$ cat src/rtl/apb_requester.sv
// APB requester: turns a valid/ready command into one APB transfer and returns a held response.
// Optional build macro APB_TIMEOUT_EN adds an ACCESS-phase wait limit that aborts with rsp_err.
module apb_requester #(
  parameter int ADDR_WIDTH     = 8,
  parameter int DATA_WIDTH     = 8,
  parameter int TIMEOUT_CYCLES = 16
) (
  input  logic                  PCLK,
  input  logic                  PRESET,
  input  logic                  cmd_valid,
  output logic                  cmd_ready,
  input  logic                  cmd_write,
  input  logic [ADDR_WIDTH-1:0] cmd_addr,
  input  logic [DATA_WIDTH-1:0] cmd_wdata,
  output logic                  rsp_valid,
  input  logic                  rsp_ready,
  output logic [DATA_WIDTH-1:0] rsp_rdata,
  output logic                  rsp_err,
  output logic [ADDR_WIDTH-1:0] PADDR,
  output logic                  PWRITE,
  output logic [DATA_WIDTH-1:0] PWDATA,
  output logic                  PSEL,
  output logic                  PENABLE,
  output logic                  PWAKEUP,
  input  logic [DATA_WIDTH-1:0] PRDATA,
  input  logic                  PREADY
);

  typedef enum logic [1:0] {
    ST_IDLE   = 2'd0,
    ST_SETUP  = 2'd1,
    ST_ACCESS = 2'd2
  } state_t;

  generate
    if (TIMEOUT_CYCLES < 1) begin : g_bad_timeout
      $error("apb_requester: TIMEOUT_CYCLES must be at least 1");
    end
  endgenerate

  state_t                  state_q;
  logic [ADDR_WIDTH-1:0]   paddr_q;
  logic                    pwrite_q;
  logic [DATA_WIDTH-1:0]   pwdata_q;
  logic                    psel_q;
  logic                    penable_q;
  logic                    pwakeup_q;
  logic                    rsp_valid_q;
  logic [DATA_WIDTH-1:0]   rsp_rdata_q;

`ifdef APB_TIMEOUT_EN
  localparam int CNT_W = (TIMEOUT_CYCLES > 1) ? $clog2(TIMEOUT_CYCLES) : 1;
  localparam logic [CNT_W-1:0] CNT_LAST = CNT_W'(TIMEOUT_CYCLES - 1);
  logic [CNT_W-1:0]        tmo_cnt_q;
  logic                    rsp_err_q;
`endif

  // Ready only when idle with no unconsumed response, so rsp_ready never reaches cmd_ready.
  assign cmd_ready = (state_q == ST_IDLE) && !rsp_valid_q && !PRESET;

  assign PADDR     = paddr_q;
  assign PWRITE    = pwrite_q;
  assign PWDATA    = pwdata_q;
  assign PSEL      = psel_q;
  assign PENABLE   = penable_q;
  assign PWAKEUP   = pwakeup_q;
  assign rsp_valid = rsp_valid_q;
  assign rsp_rdata = rsp_rdata_q;
`ifdef APB_TIMEOUT_EN
  assign rsp_err   = rsp_err_q;
`else
  assign rsp_err   = 1'b0;
`endif

  // Transfer sequencer: every bus and response output is a register updated here.
  always_ff @(posedge PCLK) begin
    if (PRESET) begin
      state_q     <= ST_IDLE;
      paddr_q     <= {ADDR_WIDTH{1'b0}};
      pwrite_q    <= 1'b0;
      pwdata_q    <= {DATA_WIDTH{1'b0}};
      psel_q      <= 1'b0;
      penable_q   <= 1'b0;
      pwakeup_q   <= 1'b0;
      rsp_valid_q <= 1'b0;
      rsp_rdata_q <= {DATA_WIDTH{1'b0}};
`ifdef APB_TIMEOUT_EN
      tmo_cnt_q   <= {CNT_W{1'b0}};
      rsp_err_q   <= 1'b0;
`endif
    end else begin
      if (rsp_valid_q && rsp_ready) begin
        rsp_valid_q <= 1'b0;
      end

      case (state_q)
        ST_IDLE: begin
          if (cmd_valid && cmd_ready) begin
            paddr_q  <= cmd_addr;
            pwrite_q <= cmd_write;
            pwdata_q <= cmd_wdata;
`ifdef APB_TIMEOUT_EN
            tmo_cnt_q <= {CNT_W{1'b0}};
`endif
            state_q  <= ST_SETUP;
          end
        end

        ST_SETUP: begin
          psel_q    <= 1'b1;
          penable_q <= 1'b0;
          pwakeup_q <= 1'b1;
          state_q   <= ST_ACCESS;
        end

        ST_ACCESS: begin
          // First ACCESS cycle only raises PENABLE; PREADY counts once PENABLE is on the bus.
          if (!penable_q) begin
            penable_q <= 1'b1;
          end else if (PREADY) begin
            psel_q      <= 1'b0;
            penable_q   <= 1'b0;
            pwakeup_q   <= 1'b0;
            rsp_valid_q <= 1'b1;
            rsp_rdata_q <= pwrite_q ? {DATA_WIDTH{1'b0}} : PRDATA;
`ifdef APB_TIMEOUT_EN
            rsp_err_q   <= 1'b0;
            tmo_cnt_q   <= {CNT_W{1'b0}};
`endif
            state_q     <= ST_IDLE;
          end
`ifdef APB_TIMEOUT_EN
          else if (tmo_cnt_q == CNT_LAST) begin
            psel_q      <= 1'b0;
            penable_q   <= 1'b0;
            pwakeup_q   <= 1'b0;
            rsp_valid_q <= 1'b1;
            rsp_rdata_q <= {DATA_WIDTH{1'b0}};
            rsp_err_q   <= 1'b1;
            tmo_cnt_q   <= {CNT_W{1'b0}};
            state_q     <= ST_IDLE;
          end else begin
            tmo_cnt_q <= tmo_cnt_q + CNT_W'(1);
          end
`endif
        end

        default: begin
          psel_q    <= 1'b0;
          penable_q <= 1'b0;
          pwakeup_q <= 1'b0;
          state_q   <= ST_IDLE;
        end
      endcase
    end
  end

endmodule
$ cat config.mk
export PLATFORM = asap7
export DESIGN_NAME = apb_requester
export DESIGN_NICKNAME = d
export VERILOG_FILES = /design/src/rtl/apb_requester.sv
export SDC_FILE = /design/constraint.sdc
export NUM_CORES = 1
export LEC_CHECK = 0
export BUFFER_PORTS_ARGS = -buffer_cell BUFx3_ASAP7_75t_R
export CORE_MARGIN = 1
export CORE_UTILIZATION = 45
export CORNER = TC
export DETAILED_ROUTE_END_ITERATION = 16
export PLACE_DENSITY = 0.81
export SLEW_MARGIN = 5
export SYNTH_ARGS = -nofsm -noshare
export SYNTH_HDL_FRONTEND = slang
export SYNTH_SLANG_ARGS = --single-unit
$ cat constraint.sdc
# times in ps, capacitances in fF
create_clock -name PCLK -period 230 [get_ports PCLK]
set_input_delay 0 -clock PCLK [delete_from_list [all_inputs] [get_ports PCLK]]
set_output_delay 0 -clock PCLK [all_outputs]
set_load 0.5 [all_outputs]
# --- After elaboration in Yosys (flattened, before gate mapping) ---
# Index checks and enable logic that the tools add are counted.
# Widths: inputs -> output; s select.
classes:
  n_eq_ne: 5
  n_mux: 15
  n_bitwise: 1
  n_reduce_logical: 11
op_table:
  columns: ["op", "count"]
  rows:
  - ["$reduce_and 3->1", 3]
  - ["$mux 1", 8]
  - ["$mux 8", 1]
  - ["$mux 2", 3]
  - ["$pmux 2 s3", 1]
  - ["$logic_and 1x1->1", 4]
  - ["$ne 2x2->1 const B", 2]
  - ["$pmux 1 s3", 1]
  - ["$eq 2x1->1 const B", 1]
  - ["$eq 2x2->1 const B", 1]
  - ["$logic_not 1->1", 2]
  - ["$logic_not 2->1", 1]
  - ["$ne 2x1->1 const B", 1]
  - ["$pmux 1 s2", 1]
  - ["$reduce_and 2->1", 1]
  - ["$not 1->1", 1]
word_totals:
  register_bits: 30
  in_bits: 30
  out_inout_bits: 31

# --- Logic depth before layout (Yosys ltp) ---
# Gate-level depths: netlist of the first run.
depth:
  ltp_word: 6
  ltp_mapped: 7
  mapped_depth_nobuf: 4

# --- Worst setup path before layout of the first run ---
# No wires, ideal clock.
synth_timing:
  kind: "register -> register"
  start: "reg state_q[1]"
  end: "reg rsp_rdata_q[7], in the netlist rsp_rdata[7]"
  setup_ps: 17.9
  t_arrival_ps: 206.2
  t_required_ps: 212.1
  path_slack_ps: 5.9
  path_stages_with_launch: 6
  path_cell_list: "DFFHQNx1 > INVx1 > AND4x2 > BUFx6f > AND3x1 > OA21x2"
synth_via:
  elab_chain_cells: 2
synth_rtl:
  columns: ["element", "line_no", "text"]
  rows:
  - ["start: declaration", "41", "state_t state_q;"]
  - ["start signal: assignment", "78", "state_q <= ST_IDLE;"]
  - ["start signal: assignment", "105", "state_q <= ST_SETUP;"]
  - ["start signal: assignment", "113", "state_q <= ST_ACCESS;"]
  - ["$eq 2x2->1", "96", "case (state_q)"]
  - ["$reduce_and 3->1 (no source line)", null, null]
  - ["end signal: assignment", "86", "rsp_rdata_q <= {DATA_WIDTH{1'b0}};"]
  - ["end signal: assignment", "125", "rsp_rdata_q <= pwrite_q ? {DATA_WIDTH{1'b0}} : PRDATA;"]
  - ["end: declaration", "49", "logic [DATA_WIDTH-1:0] rsp_rdata_q;"]
# No other way between the ends.
# A chain may end at the register's enable or synchronous reset.

# --- Worst setup path after layout of the first run ---
layout_timing:
  start: "reg penable_q, in the netlist PENABLE"
  end: "reg rsp_rdata_q[7], in the netlist rsp_rdata[7]"
layout_via:
  elab_chain_cells: 1
layout_rtl:
  columns: ["element", "line_no", "text"]
  rows:
  - ["start: declaration", "46", "logic penable_q;"]
  - ["start signal: assignment", "83", "penable_q <= 1'b0;"]
  - ["start signal: assignment", "111", "penable_q <= 1'b0;"]
  - ["start signal: assignment", "119", "penable_q <= 1'b1;"]
  - ["$reduce_and 3->1 (no source line)", null, null]
# No other way between the ends.

==> flow_metrics.py, run 1 <==
metrics = {
    "outcome": {
        "status": "complete, no violations",
    },
    "place": {
        "dpl_worst_slack_ps": 14.5,
        "finalWeightedCongestion": 0.511,
        "io_buffers": 59,
        "dp_hpwl_um": 271,
    },
    "global_routing": {
        "grt_pass1_vias": 1604,
        "grt_use_total_pct": 6.99,
        "grt_pass1_wl_um": 674,
        "grt_overflow": 0,
        "grt_start_max_net_pins": 21,
    },
    "timing": {
        "setup_slack_ps": 13.1,
        "slew_headroom_pct": 74.4,
        "clock_skew_ps": 2.83,
        "worst-slew-pin-transition_ps": 82.0,
        "fin_crit_ps": 217,
        "maxSlewViolCount": 0,
        "setup_violations": 0,
        "fmax_mhz": 4610,
        "period_share_pct": 94.3,
        "rsz0062_at_grt": "no",
        "setup_tns_ps": 0,
        "hold_viol": 0,
    },
    "worst_hold_path": {
        "worstHoldEndpoint": "rsp_rdata[4]",
        "hp-class": "in -> reg",
        "worstHoldPathCells": 4,
        "hp-start": "PRDATA[4]",
    },
    "critical_path": {
        "r2r-end": "rsp_rdata[7]",
        "path_delay_family": "simple AND/OR/NAND/NOR gates",
        "cp_data_arrival_time_ps": 263,
        "required_ps": 276,
        "worstPathMaxFanout": 17,
        "critPathKind": "reg -> reg",
        "reg2reg_from": "PENABLE",
        "slowest_delay_ps": 68,
        "critPathBufInv": 2,
        "startpoint_type": "register",
        "slowest_stage": "AND4x2",
        "crit_chain": "INVx1 -> AND4x2 -> BUFx3 -> NOR2x1 -> OA21x2",
        "rrSetupSlack_ps": 13,
        "r2r_cells": 5,
        "worstSetupEndpointType": "register",
    },
    "logic_synthesis": {
        "syn-num-nets": 175,
        "avgSynthCellArea_um2": 0.138,
        "syn-instance-count": 145,
        "yosysTopAreaCell": "DFFHQNx1",
        "synth_top_area_share_pct": 43.7,
        "post_synth_num_cell_types": 20,
        "yosys-top-cells-area": "DFFHQNx1 44%, NOR3x1 14%, INVx1 6.6%",
        "ys_ff_latch": 30,
        "yosysSeqAreaShare_pct": 43.7,
        "ys.warnings.count": 1,
        "syn-cell-area_um2": 20.0,
    },
    "routing": {
        "viasPerCell": 5.13,
        "m4_length_um": 48,
        "routed_wl_um": 418,
        "ant_nets": 0,
        "avgRoutedWirePerCell_um": 1.31,
        "drtIter0Drc": 21,
        "first_pass_iters": 2,
        "vias": 1632,
        "m2Wirelength_um": 156,
        "drc_errors": 0,
        "m3_length_um": 196,
        "top_layer": "M5",
    },
    "floorplan": {
        "fp.dieW_um": 8.67,
        "initial_core_util_pct": 46.5,
        "core.rowCount": 24,
        "ioPinCount": 61,
        "die_h_um": 8.67,
        "core_um2": 43.0,
        "die_area_um2": 75.2,
    },
    "cts": {
        "clock_sinks": 30,
        "cts_tree": "built",
        "root_buffer": "BUFx2",
        "cts.clk_slew.worst_paths_ps": 26,
        "cts_resized": 0,
        "numCtsBuffers": 5,
        "cts_setup_buffers": 0,
        "cts_buffer_depth": 2,
        "htreeDepth": 2,
        "insertion_delay_ps": 48,
    },
    "final_layout": {
        "fillers": 205,
        "drive_gt1_share_pct": 60.4,
        "mostFrequentLayoutCell": "BUFx2",
        "nNetsFinal": 300,
        "antenna_cells": 0,
        "area_growth_pct": 53.4,
        "final_cell_mix": "70 x BUFx2, 64 x BUFx3, 30 x DFFHQNx1, 30 x INVx1, 17 x NOR3x1",
    },
    "run": {
        "maxCapViolCount": 0,
    },
    "power_and_ir_drop": {
        "p_leak_nw": 30.0,
        "p_per_area_nw_per_um2": 10600,
        "vdd_drop_max_uv": 2320,
    },
}
[sequential cells by signal (all words and copies together), names as in the netlist]
register,cells
PADDR,8
PENABLE,1
PWAKEUP,1
PWDATA,8
PWRITE,1
rsp_rdata,8
rsp_valid,1
state_q,2
[worst max path at each step]
stage / startpoint / slack (ps) / endpoint / depth (start not counted)
global route: PENABLE / 7 / rsp_rdata[3] / 5
detailed placement: PENABLE / 14 / rsp_rdata[0] / 4
CTS: PENABLE / 13 / rsp_rdata[3] / 5
finish: PENABLE / 13 / rsp_rdata[7] / 5
floorplan: state_q[1] / 6 / rsp_rdata[7] / 5
global placement: PENABLE / 20 / rsp_rdata[7] / 4
[where the power goes]
group	internal, mW	switching (mW)
clock network	0.0306	0.0476
logic	0.0471	0.0272
registers	0.166	0.00806
total	0.243	0.0828
[cells by family (layout without fill, tap and decap cells)]
kind of cell | after synthesis | after routing | share of synthesized area [%]
AOI/OAI and AO/OA | 30 | 30 | 14.9
buffers and inverters | 42 | 167 | 15.5
DFF | 30 | 30 | 43.7
other | 1 | 1 | 0.218
and+or+nand+nor | 42 | 42 | 25.7
[cells in the mapped netlist]
cell	instances
DFFHQNx1	30
INVx1	30
NOR3x1	17
AND3x1	10
AO21x2	10
OA21x2	10
NOR2x1	9
AO21x1	8
BUFx12f	4
BUFx2	4
AND2x2	2
NAND2x1	2
OA211x2	2
AND4x2	1
AND5x2	1
BUFx4	1
BUFx4f	1
BUFx6f	1
INVx4	1
TIELOx1	1
[metal layers]
| layer | vias up | track usage, % |
|---|---|---|
| M7 | - | 0 |
| M1 | 703 | - |
| M2 | 811 | 13.5 |
| M4 | 23 | 5.13 |
| M3 | 95 | 13.5 |
| M5 | 0 | 2.09 |
| M6 | 0 | 0 |
[stage by stage]
step / utilization (%) / hold WS (ps) / area, µm² / cells / power (mW)
floorplan: - / 8.20 / 20.0 / 145 / 0.215
global placement: 59.5 / 23.5 / 25.6 / 248 / 0.236
detailed placement: 59.5 / 23.8 / 25.6 / 248 / 0.236
CTS: 69.6 / 0.0791 / 30.0 / 308 / 0.325
global route: 71.3 / 0.00749 / 30.7 / 318 / 0.336
finish: 71.3 / 2.84 / 30.7 / 318 / 0.326
[worst min-delay path: stages]
cell and delay (ps):
BUFx2 15, BUFx3 16, AND3x1 14, OA21x2 22
[timing repair]
| action | in CTS | in global routing |
|---|---|---|
| setup endpoints to repair | 0 | 0 |
| endpoints found under the hold margin | 30 | 10 |
| hold buffers | 53 | 10 |
[final cells by class]
cell class                      instances  area [µm²]  area share (%)
Tie cell                                1      0.0437           0.142
Multi-Input combinational cell         72        8.12            26.4
Tap cell                               48        1.40            4.56
Timing Repair Buffer                  129        10.5            34.1
Sequential cell                        30        8.75            28.5
Inverter                               31        1.40            4.56
Clock buffer                            7       0.510            1.66
No activity file was read; power rests on OpenSTA's default activity.
==> inputs of run 2 (changes only) <==
Settings changed: CORE_UTILIZATION 45 to 49, PLACE_DENSITY 0.81 to 0.84.
Clock period 230 ps to 210 ps, I/O delays scaled along.
==> flow_metrics.py, run 2 (same netlist as run 1, synthesis figures left out) <==
metrics = {
    "global_routing": {
        "grt_pass1_vias": 1817,
        "grt_pass1_wl_um": 818,
        "grt_start_max_net_pins": 19,
        "grt_overflow": 0,
        "grt_use_total_pct": 9.30,
    },
    "final_layout": {
        "area_growth_pct": 59.5,
        "final_area_um2": 31.9,
        "nNetsFinal": 309,
        "drive_gt1_share_pct": 61.8,
        "instances_no_fill": 326,
        "antenna_cells": 0,
        "mostFrequentLayoutCell": "BUFx2",
        "fin_util_pct": 81.4,
        "final_cell_mix": "72 x BUFx2, 70 x BUFx3, 30 x DFFHQNx1, 30 x INVx1, 17 x NOR3x1",
    },
    "timing": {
        "setup_violations": 0,
        "setup_tns_ps": 0,
        "maxSlewViolCount": 0,
        "slew_headroom_pct": 75.0,
        "fmax_mhz": 4800,
        "fin_crit_ps": 208,
        "worst-slew-pin-transition_ps": 79.8,
        "hold_viol": 0,
        "period_share_pct": 99.3,
        "rsz0062_at_grt": "yes",
        "clock_skew_ps": 5.26,
    },
    "place": {
        "dp_hpwl_um": 314,
        "io_buffers": 59,
        "placed_cell_area_um2": 25.9,
        "dp_cells": 251,
        "finalWeightedCongestion": 0.515,
    },
    "routing": {
        "vias": 1760,
        "routed_wl_um": 500,
        "avgRoutedWirePerCell_um": 1.53,
        "drc_errors": 0,
        "ant_nets": 0,
        "first_pass_iters": 2,
        "viasPerCell": 5.40,
        "drtIter0Drc": 10,
    },
    "critical_path": {
        "startpoint_type": "register",
        "required_ps": 258,
        "worstSetupEndpointType": "register",
        "cp_data_arrival_time_ps": 257,
        "critPathKind": "reg -> reg",
        "worstPathMaxFanout": 18,
    },
    "floorplan": {
        "initial_core_util_pct": 51.0,
        "ioPinCount": 61,
        "fp.dieW_um": 8.39,
        "core_um2": 39.2,
        "die_h_um": 8.39,
        "core.rowCount": 23,
        "die_area_um2": 70.4,
    },
    "cts": {
        "root_buffer": "BUFx2",
        "cts.clk_slew.worst_paths_ps": 30,
        "htreeDepth": 2,
        "cts_resized": 0,
        "cts_tree": "built",
        "numCtsBuffers": 5,
        "clock_sinks": 30,
        "cts_buffer_depth": 2,
        "insertion_delay_ps": 52,
        "cts_setup_buffers": 0,
    },
    "power_and_ir_drop": {
        "clkPwrFrac_pct": 37.2,
        "p_leak_nw": 32.0,
        "p_int_mw": 0.334,
        "power_frac_comb_pct": 19.4,
        "seq_power_share_pct": 43.4,
        "power_switching_share_pct": 23.7,
        "p_per_area_nw_per_um2": 13700,
        "power.switching_mw": 0.104,
        "vdd_drop_max_uv": 5790,
    },
    "worst_hold_path": {
        "hp-class": "in -> reg",
    },
    "run": {
        "maxCapViolCount": 0,
    },
    "outcome": {
        "status": "complete, no violations",
    },
}
-- run 2: changes by cell type in the layout (fill, tap and decap cells not counted) --
| cell | previous run | this run |
|---|---|---|
| BUFx10 | 0 | 1 |
| BUFx3 | 64 | 70 |
| BUFx6f | 2 | 1 |
| BUFx4f | 0 | 1 |
| BUFx2 | 70 | 72 |
| BUFx24 | 0 | 1 |
-- run 2: per-layer routing --
layer  wire length (µm)  global-route usage, %
M2                  175                   18.0
M3                  251                   19.5
M4                   50                   4.38
M5                   23                   3.59
M6                    0                      0
M7                    0                      0
-- run 2: final timing paths --
check | to | slack (ps) | cells after the start | startpoint
setup / recovery | PADDR[2] | 2 | 4 | state_q[0]
hold / removal | PWDATA[5] | 3 | 4 | cmd_wdata[5]
setup reg to reg | PADDR[2] | 2 | 4 | state_q[0]
hold reg to reg | PADDR[4] | 72 | 2 | PADDR[4]
-- run 2: final cells by class --
class / instances / area, µm²
Clock buffer: 8 / 1.12
Fill cell: 148 / 7.30
Inverter: 31 / 1.40
Multi-Input combinational cell: 72 / 8.12
Sequential cell: 30 / 8.75
Tap cell: 46 / 1.34
Tie cell: 1 / 0.0437
Timing Repair Buffer: 138 / 11.2
-- run 2: critical path, stage by stage (launching register included) --
cell and delay [ps]:
DFFHQNx1 74, AND5x2 48, BUFx6f 30, NOR3x1 21
AO21x2 30
-- run 2: stage by stage --
step | power [mW] | hold slack (ps) | setup WS [ps]
detailed placement | 0.261 | 23.7 | 5.43
global placement | 0.259 | 23.5 | 10.8
floorplan | 0.235 | 8.20 | -14.1
global route | 0.448 | 0.252 | -3.45
CTS | 0.437 | 1.00 | 3.73
finish | 0.439 | 3.29 | 1.51
-- run 2: repair_timing --
item                       in CTS  in global routing
hold buffers                   67                  0
setup endpoints to repair       0                  6
hold endpoints to repair       29                  0
-- run 2: power by group through the flow --
stage | sequential [mW] | clock (mW) | combinational (mW)
6_report | 0.190 | 0.163 | 0.0851
3_3_place_gp | 0.197 | 0 | 0.0620
2_1_floorplan | 0.196 | 0 | 0.0393
5_1_grt | 0.191 | 0.168 | 0.0887
3_5_place_dp | 0.197 | 0 | 0.0631
4_1_cts | 0.190 | 0.163 | 0.0839
==> inputs of run 3 (changes only) <==
Clock period 210 ps to 200 ps, I/O delays scaled along.
==> flow_metrics.py, run 3 (same netlist as run 1, synthesis figures left out) <==
metrics = {
    "worst_hold_path": {
        "hp-class": "in -> reg",
    },
    "timing": {
        "hold_viol": 0,
        "worst-slew-pin-transition_ps": 81.6,
        "slew_headroom_pct": 74.5,
        "setup_violations": 9,
        "fin_crit_ps": 207,
        "setup_slack_ps": -7.18,
        "maxSlewViolCount": 0,
        "period_share_pct": 104,
        "fmax_mhz": 4830,
        "clock_skew_ps": 4.54,
        "rsz0062_at_grt": "yes",
    },
    "critical_path": {
        "path_delay_family": "simple AND/OR/NAND/NOR gates",
        "crit_chain": "INVx1 -> AND4x2 -> BUFx6f -> NOR2x1 -> OA21x2",
        "critPathBufInv": 2,
        "worstPathMaxFanout": 12,
        "slowest_stage": "DFFHQNx1",
        "startpoint_type": "register",
        "critPathKind": "reg -> reg",
        "cp_data_arrival_time_ps": 256,
        "required_ps": 249,
        "slowest_delay_ps": 60,
        "worstSetupEndpointType": "register",
    },
    "final_layout": {
        "area_growth_pct": 59.9,
        "antenna_cells": 0,
        "fin_util_pct": 81.6,
        "final_cell_mix": "77 x BUFx2, 68 x BUFx3, 30 x DFFHQNx1, 30 x INVx1, 17 x NOR3x1",
        "drive_gt1_share_pct": 62.2,
        "nNetsFinal": 312,
        "mostFrequentLayoutCell": "BUFx2",
        "fillers": 180,
        "final_area_um2": 32.0,
    },
    "cts": {
        "htreeDepth": 2,
        "cts_buffer_depth": 2,
        "cts.clk_slew.worst_paths_ps": 30,
        "clock_sinks": 30,
        "cts_tree": "built",
        "root_buffer": "BUFx2",
        "insertion_delay_ps": 51,
        "numCtsBuffers": 5,
    },
    "routing": {
        "viasPerCell": 5.31,
        "routed_wl_um": 508,
        "drtIter0Drc": 18,
        "ant_nets": 0,
        "m2Wirelength_um": 168,
        "avgRoutedWirePerCell_um": 1.54,
        "first_pass_iters": 2,
        "vias": 1747,
        "drc_errors": 0,
        "m4_length_um": 62,
        "m3_length_um": 252,
    },
    "floorplan": {
        "core_um2": 39.2,
        "core.rowCount": 23,
        "initial_core_util_pct": 51.0,
        "die_h_um": 8.39,
        "fp.dieW_um": 8.39,
        "die_area_um2": 70.4,
        "ioPinCount": 61,
    },
    "global_routing": {
        "m2_usage_pct": 15.8,
        "use_m3_pct": 17.5,
        "grt_use_m4_pct": 6.12,
        "grt_overflow": 0,
        "grt_start_max_net_pins": 25,
        "grt_pass1_vias": 1752,
        "grt_use_total_pct": 8.62,
        "grt_pass1_wl_um": 758,
        "grt_busiest_layer": "M3",
    },
    "power_and_ir_drop": {
        "p_per_area_nw_per_um2": 13000,
        "p_leak_nw": 31.9,
        "vdd_drop_max_uv": 4730,
    },
    "place": {
        "placed_cell_area_um2": 25.7,
        "dp_hpwl_um": 302,
        "finalWeightedCongestion": 0.511,
        "io_buffers": 59,
    },
    "outcome": {
        "status": "finished, violations left",
        "violations": "negative setup slack",
    },
    "run": {
        "maxCapViolCount": 0,
    },
}
[run 3: cell types whose count changed in the layout (fill, tap and decap cells not counted), sizes merged]
cell  previous run  this run
BUF            146       149
[run 3: layout make-up]
cell class	instances	area, µm²	area share, %
Sequential cell	30	8.75	27.3
Timing Repair Buffer	141	11.5	36.0
Inverter	31	1.40	4.37
Multi-Input combinational cell	72	8.18	25.6
Tap cell	46	1.34	4.19
Tie cell	1	0.0437	0.137
Clock buffer	8	0.758	2.37
[run 3: where the power goes]
group,internal [mW],leakage (nW),total [mW],switching (mW)
sequential,0.190,6.69,0.200,0.00951
clock,0.0600,0.853,0.122,0.0617
combinational,0.0595,24.4,0.0937,0.0342
total,0.310,31.9,0.415,0.105
[run 3: path summary, 6_finish.rpt]
kind / start / end / slack [ps] / cells after the start
min reg2reg: PWDATA[0] / PWDATA[0] / 72 / 2
max: PENABLE / rsp_rdata[5] / -7 / 5
min: cmd_addr[2] / PADDR[2] / 2 / 4
max reg2reg: PENABLE / rsp_rdata[5] / -7 / 5
[run 3: repair_timing]
action / in CTS / in global routing
setup endpoints to repair: 9 / 15
endpoints found under the hold margin: 30 / 13
gates resized for setup: 1 / 2
hold buffers: 58 / 13
setup buffers: 1 / 1
pin swaps: 0 / 2
[run 3: stage by stage]
step	instances	setup TNS, ps	total power, mW	setup WS (ps)	hold WS (ps)
2_1_floorplan	145	-63.1	0.248	-23.5	8.20
3_3_place_gp	248	0	0.272	5.99	23.5
3_5_place_dp	248	-8.59	0.273	-2.73	23.8
4_1_cts	315	-26.4	0.408	-5.15	0.00240
5_1_grt	329	-65.0	0.426	-8.47	-1.11
6_report	329	-41.5	0.415	-7.18	1.86
[run 3: routing by layer]
metal / up-vias / part of all wire (%)
M1: 728 / -
M2: 878 / 33
M3: 106 / 50
M4: 35 / 12
M5: 0 / 4.5
M6: 0 / 0
M7: - / 0
[run 3: tightest hold or removal path: cells and delay by family]
kind,cells,cell delay [ps]
AO/OA/AOI/OAI,1,23
buffers and inverters,3,48
